===== config.mk =====
export PLATFORM = asap7
export DESIGN_NAME = i2c_rx_fifo_gen
export DESIGN_NICKNAME = d
export VERILOG_FILES = /design/src/rtl/i2c_rx_fifo_gen.sv
export SDC_FILE = /design/constraint.sdc
export NUM_CORES = 1
export LEC_CHECK = 0
export BUFFER_PORTS_ARGS = -buffer_cell BUFx4_ASAP7_75t_R
export CORE_ASPECT_RATIO = 1.75
export CORE_MARGIN = 1
export CORE_UTILIZATION = 40
export CORNER = TC
export CTS_CLUSTER_DIAMETER = 25
export DETAILED_ROUTE_END_ITERATION = 7
export GPL_TIMING_DRIVEN = 0
export PLACE_DENSITY = 0.59
export REMOVE_ABC_BUFFERS = 1
export SLEW_MARGIN = 20
export SYNTH_ARGS = -nofsm -noshare
export SYNTH_HDL_FRONTEND = slang
export SYNTH_SLANG_ARGS = --single-unit

===== constraint.sdc =====
# times in ps, capacitances in fF
create_clock -name pclk -period 560 [get_ports pclk]
set_clock_uncertainty 10 [all_clocks]
set_input_delay 56 -clock pclk [delete_from_list [all_inputs] [get_ports pclk]]
set_output_delay 56 -clock pclk [all_outputs]
set_load 1 [all_outputs]

===== src/rtl/i2c_rx_fifo_gen.sv =====
// i2c_rx_fifo_gen: parametrised show-ahead RX FIFO between the I2C receive
// engine (write side) and the APB register block (read side). Provides a
// fill level, threshold flag, sticky overflow, flush and an idle-timeout flag.
// Everything runs in the pclk domain.
module i2c_rx_fifo_gen #(
    parameter int unsigned DW = 8,
    parameter int unsigned AW = 4,
    parameter int unsigned TW = 8
) (
    input  logic          pclk,
    input  logic          prst_n,
    input  logic          flush,
    input  logic          wr_en,
    input  logic [DW-1:0] wr_data,
    input  logic          rd_en,
    output logic [DW-1:0] rd_data,
    output logic          not_empty,
    output logic          full,
    output logic [AW:0]   level,
    input  logic [AW:0]   thr_level,
    output logic          thr_hit,
    output logic          ov,
    input  logic          ov_clr,
    input  logic [TW-1:0] to_cyc,
    output logic          to_flag
);

    localparam int unsigned DEPTH   = 1 << AW;
    localparam logic [AW:0] DEPTH_V = (AW+1)'(DEPTH);

    logic [DW-1:0] mem [DEPTH];
    logic [AW:0]   wptr;
    logic [AW:0]   rptr;
    logic [TW-1:0] tcnt;
    logic          wr_ok;
    logic          rd_ok;

    // Status and show-ahead data, derived from the registered pointers only
    always_comb begin
        level     = wptr - rptr;
        full      = (level == DEPTH_V);
        not_empty = (level != '0);
        thr_hit   = (thr_level != '0) && (level >= thr_level);
        rd_data   = mem[rptr[AW-1:0]];
        wr_ok     = wr_en & ~full & ~flush;
        rd_ok     = rd_en & not_empty & ~flush;
    end

    // Storage array: written on accepted writes, intentionally not reset
    always_ff @(posedge pclk) begin
        if (wr_ok) begin
            mem[wptr[AW-1:0]] <= wr_data;
        end
    end

    // Write/read pointers; flush returns both to zero and overrides traffic
    always_ff @(posedge pclk or negedge prst_n) begin
        if (!prst_n) begin
            wptr <= '0;
            rptr <= '0;
        end else if (flush) begin
            wptr <= '0;
            rptr <= '0;
        end else begin
            if (wr_ok) wptr <= wptr + (AW+1)'(1);
            if (rd_ok) rptr <= rptr + (AW+1)'(1);
        end
    end

    // Sticky overflow: a dropped write while full sets it, and set beats clear
    always_ff @(posedge pclk or negedge prst_n) begin
        if (!prst_n) begin
            ov <= 1'b0;
        end else if (wr_en && full && !flush) begin
            ov <= 1'b1;
        end else if (ov_clr) begin
            ov <= 1'b0;
        end
    end

    // Idle timeout: count quiet cycles while non-empty; flag after to_cyc of them
    always_ff @(posedge pclk or negedge prst_n) begin
        if (!prst_n) begin
            tcnt    <= '0;
            to_flag <= 1'b0;
        end else begin
            if (flush || wr_ok || rd_ok || !not_empty) begin
                tcnt <= '0;
            end else if ((to_cyc != '0) && !to_flag) begin
                // Counter holds at to_cyc-1 once the flag fires
                if (tcnt == to_cyc - TW'(1)) begin
                    to_flag <= 1'b1;
                end else begin
                    tcnt <= tcnt + TW'(1);
                end
            end
            if (flush || rd_ok || !not_empty) begin
                to_flag <= 1'b0;
            end
        end
    end

endmodule


**Word level (Yosys, flattened, before mapping)**

Memory sizes are Yosys's and may differ from the RTL's.
Cells that the tools add are included.

- Bits in registers: 20
- RAM bits: 128
- Input port bits: 27
- Output and inout port bits: 18
- Word-level logic and storage cells: 60
- Memories: 1

- Add/sub/neg operators: 5
- Magnitude comparators: 1
- Equality and inequality tests: 4
- Muxes and demuxes: 15
- Bitwise operators: 6
- Reduce and logical (&&, ||, !) cells: 23

Memory list:

| name | words | width | read ports | clocked after Yosys merged registers in | write ports | line | text |
|---|---|---|---|---|---|---|---|
| mem | 16 | 8 | 1 | 0 | 1 | 31 | `logic [DW-1:0] mem [DEPTH];` |

Operator list:

| kind | number |
|---|---|
| $mux W8 | 3 |
| $mux W5 | 4 |
| $reduce_bool A2 Y1 | 6 |
| $add A5 B1 Y5 const B | 2 |
| $reduce_bool A5 Y1 | 2 |
| $add A8 B1 Y8 const B | 1 |
| $eq A8 B8 Y1 | 1 |
| $mux W1 | 8 |
| $reduce_bool A8 Y1 | 1 |
| $sub A8 B1 Y8 const B | 1 |
| $eq A5 B5 Y1 const B | 1 |
| $ge A5 B5 Y1 | 1 |
| $logic_or A1 B1 Y1 | 5 |
| $sub A5 B5 Y5 | 1 |
| $and A1 B1 Y1 | 4 |
| $logic_and A1 B1 Y1 | 4 |
| $logic_not A1 Y1 | 3 |
| $reduce_and A3 Y1 | 1 |
| $ne A2 B1 Y1 const B | 1 |
| $ne A2 B2 Y1 const B | 1 |
| $not A1 Y1 | 2 |
| $reduce_and A2 Y1 | 1 |

**Logic depth before layout (Yosys ltp)**

Gate-level depths: netlist (run 1).

- Word-level depth: 10
- Gate-level depth with buffers: 15
- Depth with buffers taken out: 10

**Worst setup path after synthesis (run 1)**

Ideal clock, no wire load.

- Path kind: register -> register
- Start: register rptr[0]
- End: memory mem[14][5]
- Library setup time: 18.0 ps
- Arrival: 428.6 ps
- Path slack: 103.4 ps
- Stages on the path, launching flop included: 16
- Path buffers: 5
- Clock period less this slack: 456.6 ps
- Cell sequence: DFFASRHQNx1 > BUFx3 > INVx1 > BUFx2 > AND2x2 > FAx1 > XNOR2x2 > XNOR2x2 > NOR2x1 > OA211x2 > BUFx6f > AO21x1 > BUFx6f > BUFx12f > NAND2x1 > OA21x2

- Cells in the longest elaborated chain, start to end: 7

RTL lines:

| what | line | text |
|---|---|---|
| start: declaration | 33 | `logic [AW:0] rptr;` |
| start signal: assignment | 66 | `if (rd_ok) rptr <= rptr + (AW+1)'(1);` |
| $sub A5 B5 Y5 | 40 | `level = wptr - rptr;` |
| via level[2] | 19 | `output logic [AW:0] level,` |
| $eq A5 B5 Y1 | 41 | `full = (level == DEPTH_V);` |
| $not A1 Y1 | 45 | `wr_ok = wr_en & ~full & ~flush;` |
| $and A1 B1 Y1 (2 in series) | 45 |  |
| $mux W1 | 51 | `if (wr_ok) begin` |
| $mux W1 (not written as such) | 52 | `mem[wptr[AW-1:0]] <= wr_data;` |
| end: declaration | 31 |  |

The timed path passes the listed nets, and every way through them passes these cells.

**Worst setup path after layout (run 1)**

- Start: register rptr[3]
- End: output port rd_data[0]

- Cells in the longest elaborated chain, start to end: 1

RTL lines:

| what | line | text |
|---|---|---|
| $mem_v2 Z16 W8 | - |  |
| end: declaration | 16 | `output logic [DW-1:0] rd_data,` |

Every way passes these cells.

==> run metrics, run 1 <==
status=finished clean; Synth Flop Type=DFFHQNx1; io pins=45; Hold EP=to_flag; CTS buffer count=17; CP Data Arrival Time=471 ps; crit path max fanout=21; Post-Syn Instances=917; M4 Routed Length=101 um; syn_area_per_cell=0.130 sq um; r2r startpoint=rptr[1]; Synth area leader=DFFHQNx1; fin worst setup slack=22.9 ps; total vias in the final route=7751; Seq cells post-synth=148; vias in the first global route=7016; CTS Root Cell=BUFx8; Slew HR=34.1%; share of cells above drive strength 1=37.4%; Die Wd=15.0 um; Seq/Total Area, Yosys=37.8%; Core ar.=294 sq um; final WL=2.41 mm; max cap viols=0; Iter 0 DRT Violations=155; Mapped Area=119 sq um; reg2reg end=mem[5][5]; fmax=1860 MHz; P_leak=125 nW; initial cell density of the core=40.4%; leading cell type in the layout, fill and taps excluded=NAND2x1; GR Overflow Total=0; R2R depth=13; fillers=1467; Sw Share=30.4%; Hold Crit Depth=3; via-per-instance ratio=6.85; P_int=0.946 mW; unrepaired setup endpoints after global routing=no; die footprint=373 sq um; Worst Setup End Kind=output port; final hold violations=0; clock sink total=148; Clk pwr share=30.5%; Clock Latency Late Sink=78 ps; Die Y=24.8 um; sw power=0.414 mW; DP Cell Count=1085; commonest non-fill, non-tap cells in the layout=NAND2x1, OA21x2, DFFHQNx1, INVx1, OA211x2; post-route M2 wirelength=908 um; largest net degree at the start of global routing=36; Worst R2R Setup Slack=30 ps; Final Util=44.4%; All-Layer GR Usage=7.96%; Hold Path Class=in -> reg; time the worst path needs with I/O delays and setup=537 ps; Port Buffers=44; M3 routed WL=1.34 mm; maximum root-to-sink buffer count=2; Async SR Flop Fraction=13.5%; # diodes=0; Max H-tree Level=4; synth warn=1; actual slew at the worst max-slew pin=211 ps; TritonRoute pass-1 iters=2; FP Rows=84; Seq pwr share=30.6%; total power=1.36 mW; final worst path period share=95.9%; Crit path required time=494 ps; drc violations=0; DP Wirelength=1.59 mm; first-pass GRT wire length=3.70 mm; DR WL/cell=2.13 um; Yosys top cell area share=31.4%; Crit Path Class=reg -> out; layout net count=980; Hold Startpoint=rd_en; Area Growth Syn to Fin=9.94%; VDD IR max=3.20 mV; Setup Slack @ Placement=-77.3 ps; Finish-stage setup viols=0; main area contributors after synthesis=DFFHQNx1, NAND2x1, OA21x2; Worst Setup Start Kind=register; Pwr Density=10400 nW/um^2; combinational share of power=38.8%; CTS clock-pin slew for the worst setup and hold paths=13 ps; Pins Over Slew Limit=0; TritonCTS clock tree=built; Final ANT Viol Nets=0; Yosys cell types=41; RePlAce Congestion=0.544; final cell count without fillers=1132
-- repair_timing --
item                                    4_1_cts  5_1_grt
setup buffers                                 4        5
gates cloned                                  2        1
pin swaps                                     3        2
gates resized for setup                      10        3
hold buffers                                  4        0
endpoints found under the hold margin        21        0
endpoints found under the setup margin      151        2
-- how the worst max path moves through the flow --
stage / slack, ps / end / start
2_1_floorplan: -355 / mem[15][0] / rptr[0]
3_3_place_gp: -566 / wptr[4] / rptr[0]
3_5_place_dp: -77 / wptr[4] / rptr[1]
4_1_cts: 0.8 / full / rptr[1]
5_1_grt: 6 / rd_data[7] / rptr[3]
6_report: 23 / rd_data[0] / rptr[3]
-- flip-flops by register name, summed over array words and instances (netlist names) --
signal,flops
mem,128
ov,1
rptr,5
tcnt,8
to_flag,1
wptr,5
-- power by group through the flow --
stage | clock (mW) | combinational [mW] | sequential [mW]
global placement | 0 | 0.435 | 0.471
detailed placement | 0 | 0.493 | 0.429
finish | 0.415 | 0.528 | 0.416
floorplan | 0 | 0.331 | 0.456
CTS | 0.420 | 0.516 | 0.417
global route | 0.431 | 0.553 | 0.419
-- worst max-delay path: stages, from the launching register on --
cell and delay (ps):
DFFASRHQNx1 142, INVx1 114, OR3x1 53, AND3x1 21, AO21x1 26, BUFx4 28
-- metrics by stage --
stage / hold slack [ps] / setup TNS (ps) / instance area (sq um)
detailed placement: 47.1 / -8227 / 121
floorplan: 24.8 / -53266 / 110
finish: 12.9 / 0 / 131
global placement: 46.7 / -86939 / 119
global route: 9.19 / 0 / 131
CTS: 9.42 / 0 / 130
-- per-layer routing --
layer  share of wire, %  vias up  GRT usage [%]
M7                    0        -              0
M6                    0        0              0
M5                  2.4        0           2.44
M4                  4.2       43           1.87
M3                   56      223           18.3
M2                   38     4386           15.7
M1                    -     3099              -
-- logic make-up (layout without fill, tap and decap cells) --
kind of cell	count (synthesis)	in the layout	share of synthesized area, %
adder cells (fa/ha/maj)	5	5	0.614
XOR/XNOR	17	17	2.31
other	1	20	0.0368
AO/OA/AOI/OAI	287	288	25.5
AND/OR/NAND/NOR	299	299	22.5
flip-flops	148	148	37.8
buffers and inverters	160	187	11.3
-- final cells by class --
class	instances	area, sq um	area share [%]
tie cells	20	0.875	0.670
clock buffers	26	7.30	5.59
inverters	83	3.89	2.98
flip-flops and latches	148	44.9	34.4
repair inverters	2	0.146	0.112
well taps	168	4.90	3.75
multi-input cells	609	60.6	46.4
clock inverters	5	0.335	0.257
repair buffers	71	7.67	5.87
-- synthesized netlist by cell type (2+ instances only) --
cell type / instances
AO32x1: 3
XNOR2x2: 13
OR3x1: 23
INVx1: 80
OA21x2: 141
OR2x2: 12
INVx3: 2
NAND2x1: 210
DFFHQNx1: 128
AO221x1: 2
BUFx6f: 20
DFFASRHQNx1: 20
AOI21x1: 2
XOR2x2: 3
NOR2x1: 4
OR4x1: 2
BUFx3: 8
AND2x2: 11
MAJx2: 4
OA211x2: 63
AND4x1: 3
BUFx2: 34
BUFx12f: 13
OAI21x1: 19
AO21x1: 52
OR5x1: 6
AND3x1: 24
BUFx4f: 2
(Power assumes the default switching activity.)
==> run 2: changes to the inputs <==
--- a/config.mk
+++ b/config.mk
@@ -7,13 +7,13 @@
 export LEC_CHECK = 0
 export BUFFER_PORTS_ARGS = -buffer_cell BUFx4_ASAP7_75t_R
 export CORE_ASPECT_RATIO = 1.75
-export CORE_MARGIN = 1
 export CORE_UTILIZATION = 40
 export CORNER = TC
 export CTS_CLUSTER_DIAMETER = 25
 export DETAILED_ROUTE_END_ITERATION = 7
 export GPL_TIMING_DRIVEN = 0
 export PLACE_DENSITY = 0.59
+export RECOVER_POWER = 50
 export REMOVE_ABC_BUFFERS = 1
 export SLEW_MARGIN = 20
 export SYNTH_ARGS = -nofsm -noshare
==> run metrics, run 2 (same netlist as run 1, synthesis figures left out) <==
drc violations=0 (unchanged); Seq pwr share=30.7% (was 30.6%); first-pass GRT wire length=3.70 mm (unchanged); fmax=1860 MHz (about the same); Max H-tree Level=4 (unchanged); P_int=0.943 mW (was 0.946 mW); TritonRoute pass-1 iters=2 (unchanged); Clk pwr share=30.6% (was 30.5%); largest net degree at the start of global routing=36 (unchanged); Die Y=24.8 um (unchanged); Worst Setup End Kind=output port (unchanged); final cell count without fillers=1132 (unchanged); final hold violations=0 (unchanged); sw power=0.413 mW (was 0.414 mW); Crit Path Class=reg -> out (unchanged); GR Overflow Total=0 (unchanged); TritonCTS clock tree=built (unchanged); DR WL/cell=2.13 um (unchanged); Setup Slack @ Placement=-77.3 ps (unchanged); Pwr Density=10400 nW/um^2 (about the same); DP Cell Count=1085 (unchanged); total vias in the final route=7754 (was 7751); Final ANT Viol Nets=0 (unchanged); time the worst path needs with I/O delays and setup=539 ps (was 537 ps); CP Data Arrival Time=473 ps (was 471 ps); number of flip-flops in the largest register=128 (unchanged); commonest non-fill, non-tap cells in the layout=NAND2x1, OA21x2, DFFHQNx1, INVx1, OA211x2 (unchanged); Setup TNS=0 ps (unchanged); via-per-instance ratio=6.85 (about the same); vias in the first global route=7016 (unchanged); fin worst setup slack=21.2 ps (was 22.9 ps); layout net count=980 (unchanged); unrepaired setup endpoints after global routing=no (unchanged); Port Buffers=44 (unchanged); maximum root-to-sink buffer count=2 (unchanged); status=finished clean (unchanged); P_leak=125 nW (about the same); crit path max fanout=18 (was 21); RePlAce Congestion=0.544 (unchanged); # diodes=0 (unchanged); Crit path largest cell delay=60 ps (was 142 ps); Hold Path Class=in -> reg (unchanged); Min Hold Slack=11.5 ps (was 12.9 ps); share of cells above drive strength 1=37.1% (was 37.4%); Clock Latency Late Sink=78 ps (about the same); All-Layer GR Usage=7.96% (unchanged); max cap viols=0 (unchanged); CTS clock-pin slew for the worst setup and hold paths=13 ps (about the same); combinational share of power=38.7% (was 38.8%); Slew HR=34.5% (was 34.1%); leading cell type in the layout, fill and taps excluded=NAND2x1 (unchanged); Pins Over Slew Limit=0 (unchanged); actual slew at the worst max-slew pin=210 ps (was 211 ps); Slowest cell on crit path=DFFASRHQNx1 (unchanged); FP Rows=84 (unchanged); Core ar.=294 sq um (unchanged); total power=1.36 mW (about the same); die footprint=373 sq um (unchanged); CTS Root Cell=BUFx8 (unchanged); Die Wd=15.0 um (unchanged); DP Wirelength=1.59 mm (unchanged); Iter 0 DRT Violations=185 (was 155); Finish-stage setup viols=0 (unchanged); worst-path cell chain=BUFx4 > BUFx6f > INVx11 > FAx1 > BUFx2 > MAJx2 > MAJx2 > XNOR2x2 > INVx5 > AO21x1 > AO32x1 > BUFx4 (was INVx1 > OR3x1 > AND3x1 > AO21x1 > BUFx4); CTS buffer count=17 (unchanged); Crit path required time=494 ps (about the same); io pins=45 (unchanged); clock sink total=148 (unchanged); Sw Share=30.4% (about the same); final WL=2.41 mm (unchanged); final worst path period share=96.2% (was 95.9%); VDD IR max=3.18 mV (was 3.20 mV); initial cell density of the core=40.4% (unchanged); Worst Setup Start Kind=register (unchanged); Area Growth Syn to Fin=9.75% (was 9.94%)
[run 2: worst max-delay path: cells and delay by family (launching register included)]
family	cells	cell delay (ps)
buffers and inverters	6	149
adders and majority gates	3	86
DFF	1	60
AOI/OAI and AO/OA	2	52
xor gates and xnor gates	1	37
[run 2: power groups by stage]
stage | combinational [mW] | sequential [mW] | clock [mW]
floorplan | 0.331 | 0.456 | 0
global placement | 0.435 | 0.471 | 0
CTS | 0.516 | 0.417 | 0.420
detailed placement | 0.493 | 0.429 | 0
finish | 0.525 | 0.416 | 0.415
global route | 0.550 | 0.419 | 0.431
[run 2: stage by stage]
stage,utilization [%],cell area [sq um]
floorplan,-,110
global placement,40.6,119
detailed placement,41.3,121
CTS,44.3,130
global route,44.4,130
finish,44.4,130
[run 2: layout make-up]
cell class | instances | area, sq um
Clock buffer | 26 | 7.30
Clock inverter | 5 | 0.335
Fill cell | 1474 | 164
Inverter | 83 | 3.89
Multi-Input combinational cell | 609 | 60.4
Sequential cell | 148 | 44.9
Tap cell | 168 | 4.90
Tie cell | 20 | 0.875
Timing Repair Buffer | 71 | 7.58
Timing Repair inverter | 2 | 0.131
[run 2: worst paths after layout]
| kind | from | end | slack (ps) | cells after the start |
|---|---|---|---|---|
| max | rptr[1] | thr_hit | 21 | 12 |
| min | rd_en | to_flag | 11 | 3 |
| max reg2reg | rptr[1] | mem[14][1] | 24 | 13 |
| min reg2reg | ov | ov | 46 | 1 |
| max in group asynchronous | prst_n | tcnt[1] | 491 | 3 |
| min in group asynchronous | prst_n | ov | 15 | 3 |
[run 2: metal layers]
metal  GRT usage, %  part of all wire [%]  wire length, um
M7                0                     0                0
M6                0                     0                0
M5             2.44                   2.4               57
M4             1.87                   4.1               99
M3             18.3                    56             1340
M2             15.7                    38              907
[run 2: timing repair]
item / 4_1_cts / 5_1_grt
cloned: 2 / 1
gates resized for setup: 10 / 3
setup buffers: 4 / 5
setup endpoints to repair: 151 / 2
endpoints found under the hold margin: 21 / 0
pin swaps: 3 / 2
hold buffers: 4 / 0
==> run 3: changes to the inputs <==
--- a/config.mk
+++ b/config.mk
@@ -7,12 +7,12 @@
 export LEC_CHECK = 0
 export BUFFER_PORTS_ARGS = -buffer_cell BUFx4_ASAP7_75t_R
 export CORE_ASPECT_RATIO = 1.75
-export CORE_UTILIZATION = 40
+export CORE_UTILIZATION = 45
 export CORNER = TC
 export CTS_CLUSTER_DIAMETER = 25
 export DETAILED_ROUTE_END_ITERATION = 7
 export GPL_TIMING_DRIVEN = 0
-export PLACE_DENSITY = 0.59
+export PLACE_DENSITY = 0.65
 export RECOVER_POWER = 50
 export REMOVE_ABC_BUFFERS = 1
 export SLEW_MARGIN = 20
==> run metrics, run 3 (same netlist as run 1, synthesis figures left out) <==
Crit path largest cell delay=65 ps (was 60 ps); io pins=45 (unchanged); crit path max fanout=26 (was 18); Die Y=23.5 um (was 24.8 um); Iter 0 DRT Violations=200 (was 185); CP Data Arrival Time=476 ps (was 473 ps); largest net degree at the start of global routing=36 (unchanged); Setup TNS=0 ps (unchanged); TritonCTS clock tree=built (unchanged); Crit path required time=494 ps (about the same); M3 routed WL=1.28 mm (was 1.34 mm); CTS Root Cell=BUFx8 (unchanged); status=finished clean (unchanged); RePlAce Congestion=0.544 (about the same); TritonRoute pass-1 iters=4 (was 2); most used cell, CP=MAJx2; Sequential Area=44.9 sq um (unchanged); fmax=1850 MHz (was 1860 MHz); reg2reg end=mem[4][1] (was mem[14][1]); Final Util=49.4% (was 44.4%); time the worst path needs with I/O delays and setup=542 ps (was 539 ps); Hold Startpoint=rd_en (unchanged); total vias in the final route=7749 (was 7754); layout net count=975 (was 980); share of cells above drive strength 1=37.1% (about the same); actual slew at the worst max-slew pin=216 ps (was 210 ps); Slowest cell on crit path=DFFASRHQNx1 (unchanged); clock sink total=148 (unchanged); GR Overflow Total=0 (unchanged); Crit Path Class=reg -> out (unchanged); DP Cell Count=1074 (was 1085); DP Wirelength=1.51 mm (was 1.59 mm); maximum root-to-sink buffer count=2 (unchanged); DR WL/cell=2.06 um (was 2.13 um); Hold Crit Depth=3 (unchanged); R2R depth=12 (was 13); vias in the first global route=7041 (was 7016); Clock Latency Late Sink=79 ps (was 78 ps); Worst Setup Start Kind=register (unchanged); max cap viols=0 (unchanged); Pins Over Slew Limit=0 (unchanged); CTS buffer count=17 (unchanged); r2r startpoint=rptr[0] (was rptr[1]); CTS clock-pin slew for the worst setup and hold paths=13 ps (about the same); Worst R2R Setup Slack=23 ps (was 24 ps); M4 Routed Length=120 um (was 99 um); Core ar.=260 sq um (was 294 sq um); leading cell type in the layout, fill and taps excluded=NAND2x1 (unchanged); Pwr Density=10100 nW/um^2 (was 10400 nW/um^2); unrepaired setup endpoints after global routing=no (unchanged); Die Wd=14.3 um (was 15.0 um); P_leak=122 nW (was 125 nW); # diodes=0 (unchanged); die footprint=335 sq um (was 373 sq um); first-pass GRT wire length=3.60 mm (was 3.70 mm); Hold EP=to_flag (unchanged); FP Rows=79 (was 84); drc violations=0 (unchanged); Slew HR=32.4% (was 34.5%); Port Buffers=44 (unchanged); VDD IR max=2.50 mV (was 3.18 mV); via-per-instance ratio=6.94 (was 6.85); Setup Slack @ Placement=-105 ps (was -77.3 ps); final worst path period share=96.7% (was 96.2%); post-route M2 wirelength=861 um (was 907 um); worst-path cell chain=BUFx6f > INVx8 > AND2x2 > FAx1 > OA21x2 > AO221x1 > MAJx2 > MAJx2 > AO32x1 > BUFx4 (was BUFx4 > BUFx6f > INVx11 > FAx1 > BUFx2 > MAJx2 > MAJx2 > XNOR2x2 > INVx5 > AO21x1 > AO32x1 > BUFx4); Area Growth Syn to Fin=8.26% (was 9.75%); Hold Path Class=in -> reg (unchanged); Final ANT Viol Nets=0 (unchanged); fillers=1359 (was 1474); Worst Setup End Kind=output port (unchanged); Min Hold Slack=9.87 ps (was 11.5 ps); All-Layer GR Usage=8.48% (was 7.96%); commonest non-fill, non-tap cells in the layout=NAND2x1, OA21x2, DFFHQNx1, INVx1, OA211x2 (unchanged); number of flip-flops in the largest register=128 (unchanged); final cell count without fillers=1117 (was 1132); final WL=2.31 mm (was 2.41 mm); fin worst setup slack=18.3 ps (was 21.2 ps); Multi-input gate area=60.4 sq um (about the same); Finish-stage setup viols=0 (unchanged); final hold violations=0 (unchanged); Max H-tree Level=4 (unchanged); initial cell density of the core=45.6% (was 40.4%)
==> run 3: cell count changes in the layout (fill, tap and decap cells not counted), sizes merged <==
| cell | previous run | this run |
|---|---|---|
| INV | 90 | 86 |
| BUF | 97 | 96 |
==> run 3: how the worst max path moves through the flow <==
stage                     slack, ps     from    endpoint
after floorplan                -355  rptr[0]  mem[15][0]
after global placement         -574  rptr[0]     wptr[4]
after detailed placement       -105  rptr[0]     wptr[4]
after CTS                         2  rptr[0]     thr_hit
after global routing              2  rptr[0]     thr_hit
final                            18  rptr[0]     thr_hit
==> run 3: worst max-delay path: cells and delay by family (launching register included) <==
family	cells	cell delay [ps]
and+or+nand+nor	1	27
buffers and inverters	3	80
AOI/OAI and AO/OA	3	96
adders and majority gates	3	117
DFF	1	65
==> run 3: final cells by class <==
class,count,area share [%]
Clock inverter,2,0.113
Inverter,83,3.03
Timing Repair inverter,1,0.0340
Sequential cell,148,34.9
Multi-Input combinational cell,609,47.0
Tap cell,158,3.58
Clock buffer,29,5.27
Tie cell,20,0.680
Timing Repair Buffer,67,5.36
==> run 3: layer usage <==
| metal | up-vias | part of all wire (%) | GRT usage, % |
|---|---|---|---|
| M5 | 0 | 1.7 | 2.35 |
| M6 | 0 | 0 | 0 |
| M2 | 4350 | 37 | 17.1 |
| M1 | 3089 | - | - |
| M4 | 28 | 5.2 | 1.80 |
| M3 | 282 | 56 | 19.5 |
| M7 | - | 0 | 0 |
==> run 3: metrics by stage <==
| stage | instance area [sq um] | power, mW |
|---|---|---|
| after floorplan | 110 | 0.788 |
| after global placement | 119 | 0.898 |
| after detailed placement | 121 | 0.912 |
| after CTS | 129 | 1.32 |
| after global routing | 129 | 1.34 |
| final | 129 | 1.30 |
==> run 3: report_power, final <==
part	total, mW	switching, mW	internal (mW)
clock network	0.379	0.132	0.247
logic	0.505	0.227	0.277
registers	0.417	0.0390	0.378
total	1.30	0.398	0.903
==> run 3: timing repair <==
action / 4_1_cts / 5_1_grt
cloned: 2 / 0
endpoints found under the hold margin: 21 / 0
pin swaps: 3 / 0
hold buffers: 4 / 0
endpoints found under the setup margin: 152 / 32
gates resized for setup: 9 / 5
setup buffers: 8 / 0
